This run uses the IHP SG13G2 PDK with a modified .lib file. The gates' delay, capacitance and power values were changed, so the results differ from those of the original IHP SG13G2. The other PDK files (.lef, .gds, wire RC) are unchanged.

`src/rtl/multicycle_controller_pkg.sv`:
```
// Shared types and encodings for the RV32I multicycle sequencer: states, opcodes,
// datapath select codes and ALU operation codes.
package multicycle_controller_pkg;

  typedef enum logic [3:0] {
    S_FETCH, S_DECODE, S_MEMADR, S_MEMREAD, S_MEMWB, S_MEMWRITE, S_EXECR, S_EXECI,
    S_ALUWB, S_BRANCH, S_JAL, S_JALR_ADR, S_JALR_JMP, S_LUI, S_AUIPC
  } state_t;

  typedef enum logic [1:0] {OPC_R, OPC_I, OPC_BR} opclass_t;

  localparam logic [6:0] OP_LOAD   = 7'b0000011;
  localparam logic [6:0] OP_STORE  = 7'b0100011;
  localparam logic [6:0] OP_R      = 7'b0110011;
  localparam logic [6:0] OP_I      = 7'b0010011;
  localparam logic [6:0] OP_BRANCH = 7'b1100011;
  localparam logic [6:0] OP_JAL    = 7'b1101111;
  localparam logic [6:0] OP_JALR   = 7'b1100111;
  localparam logic [6:0] OP_LUI    = 7'b0110111;
  localparam logic [6:0] OP_AUIPC  = 7'b0010111;

  localparam logic [2:0] IMM_NONE = 3'b000;
  localparam logic [2:0] IMM_I    = 3'b001;
  localparam logic [2:0] IMM_U    = 3'b010;
  localparam logic [2:0] IMM_S    = 3'b011;
  localparam logic [2:0] IMM_B    = 3'b100;
  localparam logic [2:0] IMM_J    = 3'b101;

  localparam logic [3:0] ALU_ADD   = 4'd0;
  localparam logic [3:0] ALU_SUB   = 4'd1;
  localparam logic [3:0] ALU_AND   = 4'd2;
  localparam logic [3:0] ALU_OR    = 4'd3;
  localparam logic [3:0] ALU_XOR   = 4'd4;
  localparam logic [3:0] ALU_SLT   = 4'd5;
  localparam logic [3:0] ALU_SLTU  = 4'd6;
  localparam logic [3:0] ALU_SLL   = 4'd7;
  localparam logic [3:0] ALU_SRL   = 4'd8;
  localparam logic [3:0] ALU_SRA   = 4'd9;
  localparam logic [3:0] ALU_PASSB = 4'd10;

  localparam logic [1:0] SRCA_PC    = 2'b00;
  localparam logic [1:0] SRCA_OLDPC = 2'b01;
  localparam logic [1:0] SRCA_RD1   = 2'b10;
  localparam logic [1:0] SRCB_RD2   = 2'b00;
  localparam logic [1:0] SRCB_IMM   = 2'b01;
  localparam logic [1:0] SRCB_FOUR  = 2'b10;
  localparam logic [1:0] RES_ALUOUT = 2'b00;
  localparam logic [1:0] RES_MEM    = 2'b01;
  localparam logic [1:0] RES_ALU    = 2'b10;

  // Even funct3 tests the flag directly, odd funct3 tests its complement.
  function automatic logic branch_taken(input logic [2:0] funct3, input logic zero,
                                        input logic lt);
    return funct3[2] ? (lt ^ funct3[0]) : (zero ^ funct3[0]);
  endfunction

endpackage

```
`src/rtl/multicycle_controller_if.sv`:
```
// Control/status bundle between the sequencer (master) and the shared datapath
// plus memory port (slave).
interface multicycle_controller_if;
  logic [31:0] instr;
  logic        zero;
  logic        lt;
  logic        mem_ack;
  logic        mem_req;
  logic        mem_we;
  logic        adr_src;
  logic        ir_write;
  logic        pc_write;
  logic        reg_write;
  logic [1:0]  alu_src_a;
  logic [1:0]  alu_src_b;
  logic [1:0]  result_src;
  logic [2:0]  imm_src;
  logic [3:0]  alu_ctrl;
  logic        illegal;
  logic        bus_err;

  modport master (
    input  instr, zero, lt, mem_ack,
    output mem_req, mem_we, adr_src, ir_write, pc_write, reg_write,
           alu_src_a, alu_src_b, result_src, imm_src, alu_ctrl, illegal, bus_err
  );

  modport slave (
    output instr, zero, lt, mem_ack,
    input  mem_req, mem_we, adr_src, ir_write, pc_write, reg_write,
           alu_src_a, alu_src_b, result_src, imm_src, alu_ctrl, illegal, bus_err
  );
endinterface

```
`src/rtl/multicycle_controller_alu_decoder.sv`:
```
// Maps instruction class and funct fields to an ALU operation for the
// register, immediate and branch execute states.
module alu_decoder
  import multicycle_controller_pkg::*;
(
  input  opclass_t   opclass,
  input  logic [2:0] funct3,
  input  logic       funct7_5,
  output logic [3:0] alu_ctrl
);

  always_comb begin
    alu_ctrl = ALU_ADD;
    if (opclass == OPC_BR) begin
      // Reserved branch funct3 (01x) falls through to ADD; the FSM flags it.
      case (funct3[2:1])
        2'b00:   alu_ctrl = ALU_SUB;
        2'b10:   alu_ctrl = ALU_SLT;
        2'b11:   alu_ctrl = ALU_SLTU;
        default: alu_ctrl = ALU_ADD;
      endcase
    end else begin
      // ADDI has no SUB form, so bit 30 only matters for R-type at funct3 000.
      case (funct3)
        3'b000:  alu_ctrl = (opclass == OPC_R && funct7_5) ? ALU_SUB : ALU_ADD;
        3'b001:  alu_ctrl = ALU_SLL;
        3'b010:  alu_ctrl = ALU_SLT;
        3'b011:  alu_ctrl = ALU_SLTU;
        3'b100:  alu_ctrl = ALU_XOR;
        3'b101:  alu_ctrl = funct7_5 ? ALU_SRA : ALU_SRL;
        3'b110:  alu_ctrl = ALU_OR;
        default: alu_ctrl = ALU_AND;
      endcase
    end
  end

endmodule

```
`src/rtl/multicycle_controller.sv`:
```
// RV32I multicycle sequencer: steps the shared datapath through fetch, decode,
// execute, memory and writeback, with a watchdog on the memory handshake.
module multicycle_controller
  import multicycle_controller_pkg::*;
#(
  parameter int TIMEOUT = 16
) (
  input logic                     clk,
  input logic                     rst,
  multicycle_controller_if.master bus
);

  localparam int CW = (TIMEOUT > 1) ? $clog2(TIMEOUT) : 1;

  state_t        state, state_nx;
  logic [CW-1:0] wd_cnt;
  logic          waiting, wd_expire;
  logic [6:0]    opcode;
  logic [2:0]    funct3;
  opclass_t      opclass;
  logic [3:0]    dec_alu;
  logic          unused_instr;

  assign opcode       = bus.instr[6:0];
  assign funct3       = bus.instr[14:12];
  assign unused_instr = ^{bus.instr[31], bus.instr[29:15], bus.instr[11:7]};
  assign opclass      = (state == S_EXECR) ? OPC_R : (state == S_BRANCH) ? OPC_BR : OPC_I;

  assign waiting   = state inside {S_FETCH, S_MEMREAD, S_MEMWRITE};
  assign wd_expire = (TIMEOUT != 0) && waiting && !bus.mem_ack &&
                     (wd_cnt == CW'(TIMEOUT - 1));

  alu_decoder u_alu_decoder (
    .opclass  (opclass),
    .funct3   (funct3),
    .funct7_5 (bus.instr[30]),
    .alu_ctrl (dec_alu)
  );

  always_ff @(posedge clk) begin
    if (rst) begin
      state  <= S_FETCH;
      wd_cnt <= '0;
    end else begin
      state <= state_nx;
      // Expiry returns FETCH to itself, so it must clear the count explicitly.
      if (waiting && !bus.mem_ack && !wd_expire && state_nx == state)
        wd_cnt <= wd_cnt + 1'b1;
      else
        wd_cnt <= '0;
    end
  end

  always_comb begin
    state_nx       = state;
    bus.mem_req    = 1'b0;
    bus.mem_we     = 1'b0;
    bus.adr_src    = 1'b0;
    bus.ir_write   = 1'b0;
    bus.pc_write   = 1'b0;
    bus.reg_write  = 1'b0;
    bus.alu_src_a  = SRCA_PC;
    bus.alu_src_b  = SRCB_RD2;
    bus.result_src = RES_ALUOUT;
    bus.imm_src    = IMM_NONE;
    bus.alu_ctrl   = ALU_ADD;
    bus.illegal    = 1'b0;
    bus.bus_err    = 1'b0;

    case (state)
      S_FETCH: begin
        bus.mem_req = 1'b1;
        if (bus.mem_ack) begin
          bus.ir_write   = 1'b1;
          bus.pc_write   = 1'b1;
          bus.alu_src_b  = SRCB_FOUR;
          bus.result_src = RES_ALU;
          state_nx       = S_DECODE;
        end else if (wd_expire) begin
          bus.mem_req = 1'b0;
          bus.bus_err = 1'b1;
        end
      end
      S_DECODE: begin
        // ALUOut captures the branch/jump target while the opcode dispatches.
        bus.alu_src_a = SRCA_OLDPC;
        bus.alu_src_b = SRCB_IMM;
        bus.imm_src   = (opcode == OP_JAL) ? IMM_J : IMM_B;
        case (opcode)
          OP_LOAD, OP_STORE: state_nx = S_MEMADR;
          OP_R:              state_nx = S_EXECR;
          OP_I:              state_nx = S_EXECI;
          OP_BRANCH:         state_nx = S_BRANCH;
          OP_JAL:            state_nx = S_JAL;
          OP_JALR:           state_nx = S_JALR_ADR;
          OP_LUI:            state_nx = S_LUI;
          OP_AUIPC:          state_nx = S_AUIPC;
          default: begin
            bus.illegal = 1'b1;
            state_nx    = S_FETCH;
          end
        endcase
      end
      S_MEMADR: begin
        bus.alu_src_a = SRCA_RD1;
        bus.alu_src_b = SRCB_IMM;
        bus.imm_src   = (opcode == OP_STORE) ? IMM_S : IMM_I;
        state_nx      = (opcode == OP_STORE) ? S_MEMWRITE : S_MEMREAD;
      end
      S_MEMREAD: begin
        bus.mem_req = 1'b1;
        bus.adr_src = 1'b1;
        if (bus.mem_ack) begin
          state_nx = S_MEMWB;
        end else if (wd_expire) begin
          bus.mem_req = 1'b0;
          bus.bus_err = 1'b1;
          state_nx    = S_FETCH;
        end
      end
      S_MEMWB: begin
        bus.result_src = RES_MEM;
        bus.reg_write  = 1'b1;
        state_nx       = S_FETCH;
      end
      S_MEMWRITE: begin
        bus.mem_req = 1'b1;
        bus.mem_we  = 1'b1;
        bus.adr_src = 1'b1;
        if (bus.mem_ack) begin
          state_nx = S_FETCH;
        end else if (wd_expire) begin
          bus.mem_req = 1'b0;
          bus.mem_we  = 1'b0;
          bus.bus_err = 1'b1;
          state_nx    = S_FETCH;
        end
      end
      S_EXECR: begin
        bus.alu_src_a = SRCA_RD1;
        bus.alu_ctrl  = dec_alu;
        state_nx      = S_ALUWB;
      end
      S_EXECI: begin
        bus.alu_src_a = SRCA_RD1;
        bus.alu_src_b = SRCB_IMM;
        bus.imm_src   = IMM_I;
        bus.alu_ctrl  = dec_alu;
        state_nx      = S_ALUWB;
      end
      S_ALUWB: begin
        bus.reg_write = 1'b1;
        state_nx      = S_FETCH;
      end
      S_BRANCH: begin
        bus.alu_src_a = SRCA_RD1;
        bus.alu_ctrl  = dec_alu;
        if (funct3[2:1] == 2'b01) bus.illegal  = 1'b1;
        else                      bus.pc_write = branch_taken(funct3, bus.zero, bus.lt);
        state_nx = S_FETCH;
      end
      S_JAL: begin
        bus.alu_src_a = SRCA_OLDPC;
        bus.alu_src_b = SRCB_FOUR;
        bus.pc_write  = 1'b1;
        state_nx      = S_ALUWB;
      end
      S_JALR_ADR: begin
        bus.alu_src_a = SRCA_RD1;
        bus.alu_src_b = SRCB_IMM;
        bus.imm_src   = IMM_I;
        state_nx      = S_JALR_JMP;
      end
      S_JALR_JMP: begin
        bus.alu_src_a = SRCA_OLDPC;
        bus.alu_src_b = SRCB_FOUR;
        bus.pc_write  = 1'b1;
        state_nx      = S_ALUWB;
      end
      S_LUI: begin
        bus.alu_src_b = SRCB_IMM;
        bus.imm_src   = IMM_U;
        bus.alu_ctrl  = ALU_PASSB;
        state_nx      = S_ALUWB;
      end
      S_AUIPC: begin
        bus.alu_src_a = SRCA_OLDPC;
        bus.alu_src_b = SRCB_IMM;
        bus.imm_src   = IMM_U;
        state_nx      = S_ALUWB;
      end
      default: state_nx = S_FETCH;
    endcase

    // Reset abandons any request in the same cycle.
    if (rst) begin
      bus.mem_req    = 1'b0;
      bus.mem_we     = 1'b0;
      bus.adr_src    = 1'b0;
      bus.ir_write   = 1'b0;
      bus.pc_write   = 1'b0;
      bus.reg_write  = 1'b0;
      bus.alu_src_a  = 2'b00;
      bus.alu_src_b  = 2'b00;
      bus.result_src = 2'b00;
      bus.imm_src    = 3'b000;
      bus.alu_ctrl   = 4'd0;
      bus.illegal    = 1'b0;
      bus.bus_err    = 1'b0;
    end
  end

endmodule
```
`src/flat_wrapper.sv`:
```
// flat-port wrapper written by rule: the top's interface ports become plain ports
module multicycle_controller_flat import multicycle_controller_pkg::*;
#(
  parameter int TIMEOUT = 16
)
  (clk, rst, bus_instr, bus_zero, bus_lt, bus_mem_ack, bus_mem_req, bus_mem_we, bus_adr_src, bus_ir_write, bus_pc_write, bus_reg_write, bus_alu_src_a, bus_alu_src_b, bus_result_src, bus_imm_src, bus_alu_ctrl, bus_illegal, bus_bus_err);
  multicycle_controller_if bus_i ();
  input logic clk;
  input logic rst;
  input wire logic [$bits(bus_i.instr)-1:0] bus_instr;
  input wire logic [$bits(bus_i.zero)-1:0] bus_zero;
  input wire logic [$bits(bus_i.lt)-1:0] bus_lt;
  input wire logic [$bits(bus_i.mem_ack)-1:0] bus_mem_ack;
  output wire logic [$bits(bus_i.mem_req)-1:0] bus_mem_req;
  output wire logic [$bits(bus_i.mem_we)-1:0] bus_mem_we;
  output wire logic [$bits(bus_i.adr_src)-1:0] bus_adr_src;
  output wire logic [$bits(bus_i.ir_write)-1:0] bus_ir_write;
  output wire logic [$bits(bus_i.pc_write)-1:0] bus_pc_write;
  output wire logic [$bits(bus_i.reg_write)-1:0] bus_reg_write;
  output wire logic [$bits(bus_i.alu_src_a)-1:0] bus_alu_src_a;
  output wire logic [$bits(bus_i.alu_src_b)-1:0] bus_alu_src_b;
  output wire logic [$bits(bus_i.result_src)-1:0] bus_result_src;
  output wire logic [$bits(bus_i.imm_src)-1:0] bus_imm_src;
  output wire logic [$bits(bus_i.alu_ctrl)-1:0] bus_alu_ctrl;
  output wire logic [$bits(bus_i.illegal)-1:0] bus_illegal;
  output wire logic [$bits(bus_i.bus_err)-1:0] bus_bus_err;
  assign bus_i.instr = bus_instr;
  assign bus_i.zero = bus_zero;
  assign bus_i.lt = bus_lt;
  assign bus_i.mem_ack = bus_mem_ack;
  assign bus_mem_req = bus_i.mem_req;
  assign bus_mem_we = bus_i.mem_we;
  assign bus_adr_src = bus_i.adr_src;
  assign bus_ir_write = bus_i.ir_write;
  assign bus_pc_write = bus_i.pc_write;
  assign bus_reg_write = bus_i.reg_write;
  assign bus_alu_src_a = bus_i.alu_src_a;
  assign bus_alu_src_b = bus_i.alu_src_b;
  assign bus_result_src = bus_i.result_src;
  assign bus_imm_src = bus_i.imm_src;
  assign bus_alu_ctrl = bus_i.alu_ctrl;
  assign bus_illegal = bus_i.illegal;
  assign bus_bus_err = bus_i.bus_err;
  multicycle_controller #(.TIMEOUT(TIMEOUT)) u_core (.clk(clk), .rst(rst), .bus(bus_i));
endmodule
```
`config.mk`:
```
export PLATFORM = ihp-sg13g2
export DESIGN_NAME = multicycle_controller_flat
export DESIGN_NICKNAME = d
export VERILOG_FILES = /design/src/rtl/multicycle_controller_pkg.sv /design/src/rtl/multicycle_controller_if.sv /design/src/rtl/multicycle_controller_alu_decoder.sv /design/src/rtl/multicycle_controller.sv /design/src/flat_wrapper.sv
export SDC_FILE = /design/constraint.sdc
export NUM_CORES = 1
export LEC_CHECK = 0
export ABC_AREA = 1
export BUFFER_PORTS_ARGS = -buffer_cell sg13g2_buf_2
export CORE_AREA = 20 20 83 86
export DETAILED_ROUTE_END_ITERATION = 16
export DIE_AREA = 0 0 103 106
export GPL_TIMING_DRIVEN = 0
export LIB_FILES = /design/modified/sg13g2_stdcell_typ_1p20V_25C.lib
export PLACE_DENSITY = 0.81
export RECOVER_POWER = 25
export SLEW_MARGIN = 40
export SYNTH_ARGS = -nofsm -noshare
export SYNTH_HDL_FRONTEND = slang
export SYNTH_HIERARCHICAL = 1
export SYNTH_SLANG_ARGS = --single-unit
```
`constraint.sdc`:
```
create_clock -name clk -period 1.1 [get_ports clk]
set_input_delay 0.11 -clock clk [delete_from_list [all_inputs] [get_ports clk]]
set_output_delay 0.11 -clock clk [all_outputs]
set_load 0.05 [all_outputs]
```
`ihp-sg13g2_excerpts/config.mk`:
```
# Excerpt of ihp-sg13g2/config.mk
# The design's config.mk overrides what is set with ?=.
export DONT_USE_CELLS += \
sg13g2_lgcp_1 \
sg13g2_sighold \
sg13g2_slgcp_1 \
sg13g2_dfrbp_2
export MIN_ROUTING_LAYER    ?= Metal2
export MAX_ROUTING_LAYER    ?= Metal5
```
`ihp-sg13g2_excerpts/tech.lef`:
```
# Excerpt of ihp-sg13g2/lef/sg13g2_tech.lef
LAYER Metal1
  TYPE ROUTING ;
  DIRECTION HORIZONTAL ;
  PITCH 0.42 ;
  WIDTH 0.16 ;
END Metal1
LAYER Metal2
  TYPE ROUTING ;
  DIRECTION VERTICAL ;
  PITCH 0.48 ;
  WIDTH 0.20 ;
END Metal2
LAYER Metal3
  TYPE ROUTING ;
  DIRECTION HORIZONTAL ;
  PITCH 0.42 ;
  WIDTH 0.20 ;
END Metal3
LAYER Metal4
  TYPE ROUTING ;
  DIRECTION VERTICAL ;
  PITCH 0.48 ;
  WIDTH 0.20 ;
END Metal4
LAYER Metal5
  TYPE ROUTING ;
  DIRECTION HORIZONTAL ;
  PITCH 0.42 ;
  WIDTH 0.20 ;
END Metal5
# Excerpt of ihp-sg13g2/lef/sg13g2_stdcell.lef
SITE CoreSite
  CLASS CORE ;
  SIZE 0.48 BY 3.78 ;
END CoreSite
```
`ihp-sg13g2_excerpts/setRC.tcl`:
```
# Excerpt of ihp-sg13g2/setRC.tcl
# Resistance in kohm and capacitance in pF, per um of wire. Final timing uses extracted values instead.
set_layer_rc -layer Metal2 -resistance 2.53519E-03 -capacitance 1.69121E-04
set_layer_rc -layer Metal3 -resistance 1.54329E-03 -capacitance 1.82832E-04
set_layer_rc -layer Metal4 -resistance 6.31424E-04 -capacitance 1.66454E-04
set_layer_rc -layer Metal5 -resistance 6.84051E-04 -capacitance 8.57431E-05
set_wire_rc -signal -resistance 2.07259E-03 -capacitance 1.73072E-04
set_wire_rc -clock -resistance 2.48603E-03 -capacitance 1.44812E-04
```
`ihp-sg13g2_excerpts/modified/cells.lib`:
```
/* modified .lib (not the original values) */
/* An excerpt, not the whole library; the values are the modified ones that the flow read. Cells:
   for some kinds of gate, the type with the most total area after synthesis of the first run. It
   also covers part of the worst setup path after synthesis of the first run. Delay tables are given
   for some arcs of that path, cut to the rows and columns near its slews and loads. The other
   tables are samples, cut to their first index points. Everything else is left out. */
/* /design/modified/sg13g2_stdcell_typ_1p20V_25C.lib (modified) */
library (sg13g2_stdcell_typ_1p20V_25C) {
  delay_model : table_lookup;
  capacitive_load_unit (1,pf);
  leakage_power_unit : "1pW";
  time_unit : "1ns";
  voltage_unit : "1V";
  input_threshold_pct_fall : 50;
  input_threshold_pct_rise : 50;
  nom_voltage : 1.2;
  output_threshold_pct_fall : 50;
  output_threshold_pct_rise : 50;
  slew_lower_threshold_pct_fall : 20;
  slew_lower_threshold_pct_rise : 20;
  slew_upper_threshold_pct_fall : 80;
  slew_upper_threshold_pct_rise : 80;
  power_lut_template (POWER_7x7ds1) {
    variable_1 : input_transition_time;
    variable_2 : total_output_net_capacitance;
  }
  lu_table_template (TIMING_DELAY_7x7ds1) {
    variable_1 : input_net_transition;
    variable_2 : total_output_net_capacitance;
  }
  power_lut_template (passive_POWER_7x1ds1) {
    variable_1 : input_transition_time;
  }
  cell (sg13g2_a21oi_1) {
    area : 9.072;
    cell_leakage_power : 77.8444;
    pin (Y) {
      direction : "output";
      function : "!((A1*A2)+B1)";
      timing () {
        related_pin : "A1";
        timing_sense : negative_unate;
        timing_type : combinational;
        cell_rise (TIMING_DELAY_7x7ds1) {
          index_1 ("0.0186, 0.0966");
          index_2 ("0.001, 0.0234");
          values ( \
            "0.0351826, 0.134027", \
            "0.0544859, 0.158371" \
          );
        }
      }
    }
    pin (A1) {
      direction : "input";
      capacitance : 0.00319476;
    }
    pin (A2) {
      direction : "input";
      capacitance : 0.00323246;
    }
    pin (B1) {
      direction : "input";
      capacitance : 0.00305099;
    }
  }
  cell (sg13g2_and3_1) {
    area : 12.7008;
    cell_leakage_power : 87.9972;
    pin (X) {
      direction : "output";
      function : "(A*B*C)";
      timing () {
        related_pin : "A";
        timing_sense : positive_unate;
        timing_type : combinational;
        cell_rise (TIMING_DELAY_7x7ds1) {
          index_1 ("0.0186, 0.0966, 0.174");
          index_2 ("0.001, 0.0234");
          values ( \
            "0.0746173, 0.137372", \
            "0.101011, 0.164189", \
            "0.120225, 0.184677" \
          );
        }
      }
    }
    pin (A) {
      direction : "input";
      capacitance : 0.00263715;
    }
    pin (B) {
      direction : "input";
      capacitance : 0.00261499;
    }
    pin (C) {
      direction : "input";
      capacitance : 0.00262338;
    }
  }
  cell (sg13g2_buf_1) {
    area : 7.2576;
    pin (X) {
      direction : "output";
      function : "A";
      timing () {
        related_pin : "A";
        timing_sense : positive_unate;
        timing_type : combinational;
        cell_rise (TIMING_DELAY_7x7ds1) {
          index_1 ("0.0966, 0.174, 0.3294");
          index_2 ("0.039, 0.0648");
          values ( \
            "0.192875, 0.26469", \
            "0.214343, 0.286279", \
            "0.246186, 0.317797" \
          );
        }
      }
    }
    pin (A) {
      direction : "input";
      capacitance : 0.00178808;
    }
  }
  cell (sg13g2_buf_2) {
    area : 9.072;
    cell_leakage_power : 116.189;
    pin (X) {
      direction : "output";
      function : "A";
      timing () {
        related_pin : "A";
        timing_sense : positive_unate;
        timing_type : combinational;
        cell_fall (TIMING_DELAY_7x7ds1) {
          index_1 ("0.0186, 0.0966");
          index_2 ("0.001, 0.0468");
          values ( \
            "0.0610477, 0.122568", \
            "0.0973287, 0.160149" \
          );
        }
      }
    }
    pin (A) {
      direction : "input";
      capacitance : 0.00206922;
    }
  }
  cell (sg13g2_dfrbpq_1) {
    area : 48.9888;
    cell_leakage_power : 331.835;
    pin (Q) {
      direction : "output";
      function : "IQ";
      timing () {
        related_pin : "CLK";
        timing_sense : non_unate;
        timing_type : rising_edge;
        cell_rise (TIMING_DELAY_7x7ds1) {
          index_1 ("0.0186, 0.0966");
          index_2 ("0.001, 0.0234, 0.039");
          values ( \
            "0.12036, 0.170598, 0.203951", \
            "0.14929, 0.199971, 0.233413" \
          );
        }
      }
    }
    pin (CLK) {
      direction : "input";
      capacitance : 0.00210496;
      internal_power () {
        rise_power (passive_POWER_7x1ds1) {
          index_1 ("0.0186, 0.0966, 0.174");
          values ( \
            "0.00706995, 0.00682272, 0.00683962" \
          );
        }
      }
    }
    pin (D) {
      direction : "input";
      capacitance : 0.00107891;
    }
    pin (RESET_B) {
      direction : "input";
      capacitance : 0.00386586;
    }
    ff (IQ,IQN) {
      clear : "RESET_B'";
      clocked_on : "CLK";
      next_state : "D";
    }
  }
  cell (sg13g2_inv_1) {
    area : 5.4432;
    cell_leakage_power : 58.593;
    pin (Y) {
      direction : "output";
      function : "!(A)";
      timing () {
        related_pin : "A";
        timing_sense : negative_unate;
        timing_type : combinational;
        cell_rise (TIMING_DELAY_7x7ds1) {
          index_1 ("0.0186, 0.0966, 0.174");
          index_2 ("0.001, 0.0234, 0.039");
          values ( \
            "0.0106936, 0.0441464, 0.0666312", \
            "0.0207134, 0.0662371, 0.0896178", \
            "0.0257188, 0.0837356, 0.109843" \
          );
        }
      }
      internal_power () {
        related_pin : "A";
        rise_power (POWER_7x7ds1) {
          index_1 ("0.0186, 0.0966, 0.174");
          index_2 ("0.001, 0.0234, 0.039");
          values ( \
            "0.00124506, 0.00160107, 0.00159618", \
            "0.00124469, 0.0014029, 0.00146576", \
            "0.00139515, 0.00135722, 0.0013952" \
          );
        }
      }
    }
    pin (A) {
      direction : "input";
      capacitance : 0.00217926;
    }
  }
  cell (sg13g2_nand2_1) {
    area : 7.2576;
    cell_leakage_power : 66.6214;
    pin (Y) {
      direction : "output";
      function : "!(A*B)";
      timing () {
        related_pin : "A";
        timing_sense : negative_unate;
        timing_type : combinational;
        cell_rise (TIMING_DELAY_7x7ds1) {
          index_1 ("0.0186, 0.0966");
          index_2 ("0.001, 0.0234");
          values ( \
            "0.0211277, 0.0807801", \
            "0.0406462, 0.120447" \
          );
        }
      }
    }
    pin (A) {
      direction : "input";
      capacitance : 0.00227988;
    }
    pin (B) {
      direction : "input";
      capacitance : 0.00235271;
    }
  }
  cell (sg13g2_nor2_1) {
    area : 7.2576;
    cell_leakage_power : 42.291;
    pin (Y) {
      direction : "output";
      function : "!(A+B)";
      timing () {
        related_pin : "A";
        timing_sense : negative_unate;
        timing_type : combinational;
        cell_rise (TIMING_DELAY_7x7ds1) {
          index_1 ("0.0186, 0.0966");
          index_2 ("0.0234, 0.039, 0.0648, 0.108");
          values ( \
            "0.100292, 0.152364, 0.23831, 0.382266", \
            "0.118343, 0.17059, 0.256884, 0.401022" \
          );
        }
      }
      internal_power () {
        related_pin : "B";
        rise_power (POWER_7x7ds1) {
          index_1 ("0.0186, 0.0966");
          index_2 ("0.001, 0.0234, 0.039");
          values ( \
            "0.00169615, 0.0020134, 0.00201531", \
            "0.00163281, 0.00182107, 0.00184804" \
          );
        }
      }
    }
    pin (A) {
      direction : "input";
      capacitance : 0.00307109;
    }
    pin (B) {
      direction : "input";
      capacitance : 0.00294825;
    }
  }
  cell (sg13g2_o21ai_1) {
    area : 9.072;
    cell_leakage_power : 70.9184;
    pin (Y) {
      direction : "output";
      function : "!((A1+A2)*B1)";
      timing () {
        related_pin : "A1";
        timing_sense : negative_unate;
        timing_type : combinational;
        cell_rise (TIMING_DELAY_7x7ds1) {
          index_1 ("0.0186, 0.0966, 0.174");
          index_2 ("0.001, 0.0234, 0.039");
          values ( \
            "0.0367628, 0.122995, 0.182041", \
            "0.0524416, 0.140818, 0.20002", \
            "0.0626362, 0.156071, 0.215489" \
          );
        }
      }
    }
    pin (A1) {
      direction : "input";
      capacitance : 0.00269724;
    }
    pin (A2) {
      direction : "input";
      capacitance : 0.00267248;
    }
    pin (B1) {
      direction : "input";
      capacitance : 0.0025677;
    }
  }
  cell (sg13g2_tiehi) {
    area : 7.2576;
    cell_leakage_power : 26.7104;
    pin (L_HI) {
      direction : "output";
      function : "1";
    }
  }
  cell (sg13g2_xnor2_1) {
    area : 14.5152;
    cell_leakage_power : 126.599;
    pin (Y) {
      direction : "output";
      function : "!(A^B)";
      timing () {
        related_pin : "A";
        timing_sense : non_unate;
        timing_type : combinational;
        cell_rise (TIMING_DELAY_7x7ds1) {
          index_1 ("0.0186, 0.0966, 0.174");
          index_2 ("0.001, 0.0234, 0.039");
          values ( \
            "0.0288299, 0.0987999, 0.146464", \
            "0.043427, 0.115849, 0.163706", \
            "0.052495, 0.130575, 0.178845" \
          );
        }
      }
    }
    pin (A) {
      direction : "input";
      capacitance : 0.00444121;
    }
    pin (B) {
      direction : "input";
      capacitance : 0.00401976;
    }
  }
}
```
Results with the modified .lib:
Word-level counts from Yosys, hierarchy flattened. Index checks and enable logic that the tools add are counted. W data, S select, Z words.

Bitwise operators: 3. $add $sub $neg: 1. Equality and inequality tests: 35. Multiplexer cells: 52. Reductions and logical operators: 26.

Operator list (number): $pmux W4 S7 (2); $eq A4 B4 Y1 const B (8); $pmux W4 S8 (1); $mux W1 (26); $mux W4 (6); $eq A7 B6 Y1 const B (3); $eq A7 B7 Y1 const B (3); $eq A4 B3 Y1 const B (4); $eq A7 B5 Y1 const B (2); $mux W2 (7); $reduce_or A2 Y1 (7); $pmux W3 S4 (1); $reduce_or A6 Y1 (2); $eq A3 B3 Y1 const B (3); $pmux W3 S3 (1); $reduce_or A9 Y1 (1); $eq A4 B2 Y1 const B (2); $pmux W2 S2 (2); $pmux W4 S2 (1); $eq A7 B2 Y1 const B (1); $eq A2 B2 Y1 const B (3); $eq A3 B2 Y1 const B (2); $mux W3 (2); $pmux W2 S3 (1); other kinds (18) (26).

Register bits: 8. Input bits: 37. Logic and storage cells: 119. Output and inout port bits: 21.

Depth between registers and ports, before layout. Gate-level depths: netlist of the first run.

Depth in word-level cells: 11. Mapped depth: 13. Gate-level depth less buffers: 13.

Modules after synthesis. Netlist of the first run, hierarchy kept.

Modules (own cells, without submodules): multicycle_controller (cells each 164, sequential area each 391.9 um2, instances 1, area each 1692.7 um2); alu_decoder (cells each 23, sequential area each 0.0 um2, instances 1, area each 196.0 um2).

Worst setup path after synthesis of the first run. Ideal clock, no wire load.

Path type: input to output. Start: input port rst. End: output port bus_result_src[1]. Required time: 0.990 ns. Setup slack: 0.202 ns. Path buffers: 3. Data arrival time: 0.788 ns. Stages: 4. Cells stage by stage: buf_2 buf_2 nor2_1 buf_1.

Word-level cells in the longest chain between the ends: 1.

RTL lines: from (decl) (line flat_wrapper.sv:9) `input logic rst;`; $mux W2 (line multicycle_controller.sv:196) `if (rst) begin`; to (decl) (line flat_wrapper.sv:22) `output wire logic [$bits(bus_i.result_src)-1:0] bus_result_src;`.

No other way between the ends.

Final worst setup path of the first run. Ends and elaborated chain as after synthesis.

Use of the excerpt's cells after synthesis of the first run.
Cells by type: dfrbpq_1 (number 8, area 391.9 um2); nor2_1 (number 40, area 290.3 um2); inv_1 (number 34, area 185.1 um2); o21ai_1 (number 15, area 136.1 um2); a21oi_1 (number 8, area 72.6 um2); nand2_1 (number 6, area 43.5 um2); xnor2_1 (number 2, area 29.0 um2); and3_1 (number 2, area 25.4 um2); buf_2 (number 2, area 18.1 um2); buf_1 (number 1, area 7.3 um2); tiehi (number 1, area 7.3 um2); other types (13) (number 68, area 682.1 um2); all cells (number 187, area 1888.7 um2).

Cell delays on the worst setup path before layout of the first run. Ideal clock, no wire load.

Path type: input to output. Arrival at the input port: 0.1100 ns.

Arcs: buf_2 (arc A to X, transitions fall to fall, input slew 0.0000 ns, fanout 10, load capacitance 0.0286 pF, arc delay 0.0892 ns); buf_2 (arc A to X, transitions fall to fall, input slew 0.0552 ns, fanout 10, load capacitance 0.0336 pF, arc delay 0.1223 ns); nor2_1 (arc A to Y, transitions fall to rise, input slew 0.0634 ns, fanout 2, load capacitance 0.0518 pF, arc delay 0.2056 ns); buf_1 (arc A to X, transitions rise to rise, input slew 0.2525 ns, fanout 1, load capacitance 0.0500 pF, arc delay 0.2610 ns).

Data arrival time: 0.7882 ns. Required time: 0.9900 ns. Setup slack: 0.2018 ns.

Results with the modified .lib:
==> impl_metrics.json, run 1 <==
{
  "routed_wl_mm": 4.20,
  "coreArea_mm2": 0.00377,
  "firstDrtPassIters": 4,
  "synth_seq_cells": 8,
  "numPlacedInstances": 232,
  "switchingPower_uw": 157,
  "wire_per_inst_um": 17.7,
  "arrival_ps": 940,
  "cap_violations": 0,
  "tns_ps": 0,
  "drv_fanout": 0,
  "final_core_util": 0.616,
  "grt_use_metal3": 0.0882,
  "rsz0062_at_grt": "no",
  "p_int_uw": 336,
  "ys_seq_area_frac": 0.208,
  "gr-usage-metal2": 0.136,
  "clk_latency_ps": 140,
  "io_pins": 58,
  "cts.htree.levels": 1,
  "peakVddDrop_mv": 1.71,
  "critPathLaunchType": "input pin",
  "die_area_mm2": 0.0109,
  "routed_via_density": 5.23,
  "cts-buffers-inserted": 3,
  "antenna_cells": 0,
  "synthCells": 187,
  "ant_nets": 0,
  "netSwitchingFraction": 0.318,
  "synth.avg_cell_area_um2": 10.1,
  "worst_pin_slew_ps": 171,
  "drive_gt1_frac": 0.291,
  "setup_violations": 0,
  "slew_violations": 0,
  "place_congestion": 0.548,
  "hold_viol": 0,
  "p_clk_frac": 0.163,
  "drtIter0Drc": 50,
  "syn_to_final_growth_pct": 23.2,
  "max_freq_mhz": 954,
  "required_ps": 990,
  "grt_pass1_vias": 1245,
  "io_buffers": 36,
  "grt_overflow": 0,
  "clock_skew_ps": 1.66,
  "min_path_type": "in -> reg",
  "finalNonFillerCells": 237,
  "tritoncts": "built",
  "leakage_nw": 48.6,
  "hpwl_mm": 3.60,
  "synth-warning-count": 5,
  "grt_pass1_wl_mm": 6.74,
  "gr-max-usage-layer": "Metal2",
  "fin_crit_sh": 0.953,
  "die_h_um": 106,
  "grt_max_degree": 9,
  "p_per_area_mw_per_mm2": 212,
  "fp.dieW_um": 103,
  "synth.distinct_cells": 24,
  "clk_path_buf_depth": 2,
  "netlist_area_mm2": 0.00189,
  "track_usage": 0.0543,
  "status": "finished, final reports clean",
  "synth_ff_type": "dfrbpq_1",
  "dr_total_vias": 1239,
  "cts_root_buf": "buf_2",
  "slew-limit-headroom": 0.932,
  "rows": 16,
  "drc": 0,
  "endpoint_kind": "output port",
  "power_uw": 493,
  "period_needed_ps": 1050,
  "taps": 0,
  "path_class": "in -> out",
  "use_metal4": 0,
  "antenna_found_initial": 0,
  "clock-sinks": 8,
  "path_max_fanout": 8,
  "combPwrFrac": 0.306,
  "clkSlewWorstSetupHoldPaths_ps": 40,
  "start_util": 0.500,
  "pwr-share-seq": 0.531,
  "nets": 276
}
final timing paths:
check	start	end	slack, ps	cells after the start
worst max-delay path	rst	bus_result_src[1]	50	8
worst max register to register	u_core/state[1]$_SDFF_PP0_	u_core/state[0]$_SDFF_PP0_	450	7
worst min register to register	u_core/wd_cnt[0]$_SDFF_PP0_	u_core/wd_cnt[0]$_SDFF_PP0_	200	1
worst min-delay path	rst	u_core/state[1]$_SDFF_PP0_	130	4
Yosys cell counts, types with 3 or more instances:
cell type,instances,area share
nand2_2,4,0.023
dfrbpq_1,8,0.21
nor3_1,17,0.082
nand2_1,6,0.023
a22oi_1,3,0.017
nand3_1,4,0.019
a21oi_1,8,0.038
nor3_2,3,0.026
o21ai_1,15,0.072
nor2_1,40,0.15
nor2_2,12,0.069
nor2b_1,12,0.058
inv_2,5,0.019
inv_1,34,0.098
per-stage QoR:
step,setup WS [ps],cell area [um^2],hold slack (ps)
6_report,52.1,2330,132
5_1_grt,1.30,2330,129
4_1_cts,10.3,2310,126
3_5_place_dp,-14.0,2280,195
3_3_place_gp,198,2270,194
2_1_floorplan,202,1940,181
layer usage:
| metal | wire, um | vias up |
|---|---|---|
| Metal4 | 36 | 0 |
| Metal3 | 1870 | 14 |
| Metal1 | - | 676 |
| Metal2 | 2290 | 549 |
| Metal5 | 0 | - |
cell type report:
type	instances	area [um^2]
Clock buffer	3	27.2
Tie cell	8	58.1
Sequential cell	8	394
Timing Repair Buffer	40	372
Fill cell	254	1450
Inverter	41	243
Multi-Input combinational cell	134	1210
Buffer	3	25.4
power groups by stage:
stage               Sequential [mW]  Combinational [mW]  Clock (mW)
floorplan                     0.262               0.100           0
global placement              0.263               0.145           0
detailed placement            0.264               0.148           0
CTS                           0.261               0.149      0.0829
global route                  0.261               0.167      0.0949
finish                        0.261               0.151      0.0803
cells by family (layout without fill, tap and decap cells):
family                 after synthesis  count (layout)  share of synthesized area
AO/OA/AOI/OAI                       27              27                      0.135
XOR/XNOR                             2               2                     0.0154
buffers and inverters               44              87                      0.142
flip-flops                           8               8                      0.208
other                                1               8                    0.00384
AND/OR/NAND/NOR                    105             105                      0.496
worst max-delay path: stages:
cell and delay (ps):
buf_2 60, buf_2 80, buf_1 170, buf_2 150
buf_2 140, nor2_1 40, buf_1 60, buf_2 130
sequential cells by signal (all words and copies together) (netlist names):
register / count
u_core/wd_cnt: 4
u_core/state: 4
cell usage in the layout, fill, tap and decap left out, drive strengths merged:
master | netlist | routed
nor2b | 14 | 14
a21oi | 9 | 9
nor3 | 20 | 20
o21ai | 15 | 15
nor4 | 1 | 1
tiehi | 1 | 8
nand3 | 4 | 4
a22oi | 3 | 3
dfrbpq | 8 | 8
buf | 3 | 46
nor2 | 52 | 52
nand2b | 2 | 2
and3 | 2 | 2
nand2 | 10 | 10
xnor2 | 2 | 2
inv | 41 | 41
timing repair:
| action | CTS | global route |
|---|---|---|
| setup endpoints to repair | 1 | 1 |
| gates resized for setup | 1 | 4 |
| hold buffers | 0 | 0 |
| pin swaps | 0 | 1 |
| setup buffers | 0 | 2 |
Note: power is estimated with default switching activity, not from simulation.
==> run 2: changes to the inputs <==
- CORE_AREA: 20 20 83 86 -> 20 20 101 104
- DIE_AREA: 0 0 103 106 -> 0 0 121 124
- PLACE_DENSITY: 0.81 -> unset
Results with the modified .lib:
==> impl_metrics.json, run 2 (synthesized netlist as in run 1, its figures left out) <==
{
  "p_int_uw": 365,
  "place_congestion": 0.495,
  "routed_wl_mm": 4.40,
  "r2r.worst_path.cells": 8,
  "wire_per_inst_um": 18.7,
  "nets": 274,
  "clock_skew_ps": 1.34,
  "final_core_util": 0.365,
  "setup_violations": 0,
  "clk_latency_ps": 160,
  "cts_root_buf": "buf_4",
  "switchingPower_uw": 161,
  "multi_input_area_mm2": 0.00121,
  "power_uw": 526,
  "grt_pass1_wl_mm": 7.03,
  "cap_violations": 0,
  "seqCellArea_um2": 396,
  "r2r_start": "u_core/state[2]$_SDFF_PP0_",
  "layout_common_cells": "nor2_1 (40), buf_2 (39), inv_1 (34), nor3_1 (18), o21ai_1 (15)",
  "regToRegEndpoint": "u_core/state[1]$_SDFF_PP0_",
  "grt_overflow": 0,
  "required_ps": 990,
  "grt_pass1_vias": 1208,
  "syn_to_final_growth_pct": 23.6,
  "coreArea_mm2": 0.00640,
  "final_common_cell": "nor2_1",
  "cts_hold_buffers": 0,
  "drive_gt1_frac": 0.306,
  "die_area_mm2": 0.0150,
  "taps": 0,
  "status": "finished, final reports clean",
  "track_usage": 0.0409,
  "fp.dieW_um": 121,
  "drv_fanout": 0,
  "cts.htree.levels": 1,
  "min_path_type": "in -> reg",
  "p_per_area_mw_per_mm2": 225,
  "slew_violations": 0,
  "p_clk_frac": 0.220,
  "fin_area_mm2": 0.00234,
  "regToRegSetupSlack_ps": 440,
  "drc": 0,
  "hold_viol": 0,
  "dpl-instance-area_mm2": 0.00228,
  "tritoncts": "built",
  "io_pins": 58,
  "postLayoutSetupSlackWorst_ps": 57.5,
  "arrival_ps": 930,
  "die_h_um": 124,
  "antenna_cells": 0,
  "hpwl_mm": 3.84,
  "rsz0062_at_grt": "yes",
  "peakVddDrop_mv": 1.39,
  "ant_nets": 0,
  "grt_max_degree": 9,
  "firstDrtPassIters": 4,
  "clkSlewWorstSetupHoldPaths_ps": 30,
  "n_fill_cell": 459,
  "start_util": 0.295,
  "slew-limit-headroom": 0.949,
  "io_buffers": 36,
  "critPathCapture": "bus_alu_ctrl[0]",
  "clk_path_buf_depth": 2,
  "netSwitchingFraction": 0.306,
  "top_regs": "u_core/state: 4 flops, u_core/wd_cnt: 4 flops",
  "cts-buffers-inserted": 3,
  "period_needed_ps": 1040,
  "dr_total_vias": 1198,
  "combPwrFrac": 0.283,
  "worst_pin_slew_ps": 128,
  "dp_slack_ps": -23.7,
  "pwr-share-seq": 0.497,
  "routed_via_density": 5.10,
  "fin_crit_sh": 0.948,
  "endpoint_kind": "output port",
  "rows": 21,
  "path_max_fanout": 5,
  "path_class": "reg -> out",
  "drtIter0Drc": 34,
  "max_freq_mhz": 959,
  "crit_path_start": "u_core/state[0]$_SDFF_PP0_",
  "clock-sinks": 8,
  "antenna_found_initial": 0,
  "leakage_nw": 124,
  "critPathLaunchType": "flip-flop"
}
[run 2: changes by cell type in the layout (fill, tap and decap cells not counted), sizes merged]
cell and change:
buf -2
[run 2: area by class of cell]
cell class	count	area share
clock buffers	3	0.0186
repair buffers	38	0.154
flip-flops and latches	8	0.169
inverters	41	0.104
multi-input cells	134	0.518
tie cells	8	0.0249
plain buffers	3	0.0109
[run 2: critical path, stage by stage (launching register included)]
cell,delay [ps]
dfrbpq_2,160
inv_2,20
nor2_2,60
inv_2,20
nor2_2,60
a21oi_2,40
nor3_1,60
inv_1,20
nor2b_1,30
nor2b_1,20
nor2b_1,30
nor2b_1,20
o21ai_1,40
and3_1,110
buf_8,90
[run 2: worst min path at each step]
stage	from	depth (start not counted)	end	slack, ps
after global routing	rst	4	u_core/state[1]$_SDFF_PP0_	120
after CTS	rst	4	u_core/state[1]$_SDFF_PP0_	120
final	rst	4	u_core/state[1]$_SDFF_PP0_	120
after floorplan	u_core/wd_cnt[0]$_SDFF_PP0_	1	u_core/wd_cnt[0]$_SDFF_PP0_	180
after detailed placement	u_core/wd_cnt[0]$_SDFF_PP0_	1	u_core/wd_cnt[0]$_SDFF_PP0_	190
after global placement	u_core/wd_cnt[0]$_SDFF_PP0_	1	u_core/wd_cnt[0]$_SDFF_PP0_	190
[run 2: metal layers]
metal / up-vias / GRT usage / part of all wire / wire, um
Metal1: 677 / - / - / -
Metal2: 516 / 0.108 / 0.59 / 2580
Metal3: 5 / 0.0610 / 0.41 / 1800
Metal4: 0 / 0 / 0.0041 / 18
Metal5: - / 0 / 0 / 0
[run 2: power by group through the flow]
stage | Combinational (mW) | Sequential (mW) | Clock, mW
6_report | 0.149 | 0.262 | 0.116
5_1_grt | 0.166 | 0.262 | 0.135
3_5_place_dp | 0.150 | 0.263 | 0
2_1_floorplan | 0.100 | 0.262 | 0
3_3_place_gp | 0.148 | 0.263 | 0
4_1_cts | 0.151 | 0.261 | 0.120
[run 2: per-stage QoR]
step	hold WS, ps	instances	TNS [ps]
after detailed placement	192	232	-23.7
final	117	235	0
after global placement	190	230	0
after global routing	125	235	-13.1
after floorplan	181	194	0
after CTS	115	235	0
[run 2: repair_timing]
action / in CTS / in global routing
setup buffers: 0 / 0
pin swaps: 0 / 0
resized for setup: 2 / 5
setup endpoints to repair: 2 / 2
==> run 3: changes to the inputs <==
- REMOVE_ABC_BUFFERS: unset -> 1
Results with the modified .lib:
==> impl_metrics.json, run 3 (synthesized netlist as in run 1, its figures left out) <==
{
  "track_usage": 0.0393,
  "p_per_area_mw_per_mm2": 224,
  "clock_skew_ps": 0.518,
  "rows": 21,
  "critPathLaunchType": "flip-flop",
  "tritoncts": "built",
  "clock-sinks": 8,
  "crit_family": "simple AND/OR/NAND/NOR gates",
  "clk_path_buf_depth": 2,
  "switchingPower_uw": 159,
  "cts_root_buf": "buf_4",
  "tns_ps": 0,
  "holdWs_ps": 142,
  "slew-limit-headroom": 0.929,
  "path_class": "reg -> out",
  "wire_per_inst_um": 18.5,
  "routed_wl_mm": 4.35,
  "regToRegSetupSlack_ps": 470,
  "cts.htree.levels": 1,
  "place_congestion": 0.512,
  "dr_total_vias": 1185,
  "crit_path_cell_trace": "inv_2 -> nor2_2 -> inv_2 -> nor2_2 -> a21oi_2 -> nor3_1 -> inv_1 -> nor2b_1 -> nor2b_1 -> nor2b_1 -> nor2b_1 -> o21ai_1 -> and3_1 -> buf_8",
  "leakage_nw": 124,
  "max_freq_mhz": 973,
  "p_int_uw": 364,
  "arrival_ps": 920,
  "path_buf_inv": 4,
  "coreArea_mm2": 0.00640,
  "combPwrFrac": 0.281,
  "grt_pass1_wl_mm": 6.82,
  "antenna_found_initial": 0,
  "clkSlewWorstSetupHoldPaths_ps": 30,
  "peakVddDrop_mv": 1.06,
  "final_core_util": 0.365,
  "hold_viol": 0,
  "rsz0062_at_grt": "no",
  "ant_nets": 0,
  "syn_to_final_growth_pct": 23.6,
  "cap_violations": 0,
  "cpPeakStageDelay_ps": 160,
  "hp-start": "bus_mem_ack",
  "crit_top_cell": "nor2b_1",
  "p_clk_frac": 0.218,
  "period_needed_ps": 1030,
  "cts_hold_buffers": 0,
  "firstDrtPassIters": 4,
  "drc": 0,
  "r2r.worst_path.cells": 5,
  "required_ps": 990,
  "clk_latency_ps": 160,
  "crit_path_top_delay_cell": "dfrbpq_2",
  "min_to": "u_core/wd_cnt[0]$_SDFF_PP0_",
  "hpwl_mm": 3.80,
  "layout_common_cells": "nor2_1 (40), buf_2 (35), inv_1 (34), nor3_1 (17), o21ai_1 (15)",
  "status": "finished, final reports clean",
  "min_path_type": "in -> reg",
  "antenna_cells": 0,
  "regToRegEndpoint": "u_core/state[0]$_SDFF_PP0_",
  "setup_violations": 0,
  "io_pins": 58,
  "final_common_cell": "nor2_1",
  "start_util": 0.295,
  "grt_pass1_vias": 1213,
  "worst_pin_slew_ps": 178,
  "fp.dieW_um": 121,
  "die_h_um": 124,
  "netSwitchingFraction": 0.304,
  "fin_crit_sh": 0.934,
  "io_buffers": 36,
  "die_area_mm2": 0.0150,
  "whs_path_depth": 4,
  "taps": 0,
  "power_uw": 523,
  "routed_via_density": 5.04,
  "top_regs": "u_core/state: 4 flops, u_core/wd_cnt: 4 flops",
  "pwr-share-seq": 0.501,
  "grt_overflow": 0,
  "drive_gt1_frac": 0.294,
  "drv_fanout": 0,
  "r2r_start": "u_core/state[2]$_SDFF_PP0_",
  "grt_max_degree": 9,
  "path_max_fanout": 4,
  "drtIter0Drc": 28,
  "nets": 274,
  "slew_violations": 0,
  "cts-buffers-inserted": 3,
  "endpoint_kind": "output port"
}
-- run 3: timing repair --
item | 4_1_cts | 5_1_grt
pin swaps | 0 | 1
resized for setup | 1 | 4
endpoints found under the setup margin | 1 | 1
setup buffers | 0 | 2
-- run 3: power by group through the flow --
stage | Sequential [mW] | Combinational (mW) | Clock (mW)
6_report | 0.262 | 0.147 | 0.114
3_5_place_dp | 0.263 | 0.148 | 0
3_3_place_gp | 0.263 | 0.145 | 0
5_1_grt | 0.262 | 0.162 | 0.133
4_1_cts | 0.261 | 0.148 | 0.119
2_1_floorplan | 0.262 | 0.0942 | 0
-- run 3: per-layer routing --
layer,part of all wire,track usage,wire length [um],up-vias
Metal1,-,-,-,674
Metal2,0.58,0.101,2520,505
Metal3,0.42,0.0602,1820,6
Metal4,0.0030,0,13,0
Metal5,0,0,0,-
-- run 3: final cells by class --
cell class,count,area (um^2)
fillers,466,4070
tie cells,8,58.1
flip-flops and latches,8,396
inverters,41,243
multi-input cells,134,1220
clock buffers,3,43.5
repair buffers,41,377
-- run 3: worst max-delay path by stage --
stage / to / cells past startpoint / startpoint
after global routing: bus_alu_ctrl[0] / 14 / u_core/state[0]$_SDFF_PP0_
after CTS: bus_alu_ctrl[0] / 14 / u_core/state[0]$_SDFF_PP0_
after floorplan: bus_illegal / 5 / u_core/state[2]$_SDFF_PP0_
final: bus_alu_ctrl[0] / 14 / u_core/state[0]$_SDFF_PP0_
after detailed placement: bus_illegal / 7 / rst
after global placement: bus_alu_ctrl[0] / 14 / u_core/state[0]$_SDFF_PP0_
-- run 3: worst register-to-register path, stage by stage (launching register included) --
cell	delay (ps)
dfrbpq_1	170
nor2_2	70
nand2_1	140
nor2_1	100
o21ai_1	40
nand2_1	30
-- run 3: stage by stage --
step	cells	setup WS, ps	instance area [um^2]
global route	235	1.37	2340
floorplan	191	264	1910
global placement	227	184	2240
finish	235	72.7	2340
detailed placement	230	154	2260
CTS	233	11.6	2310
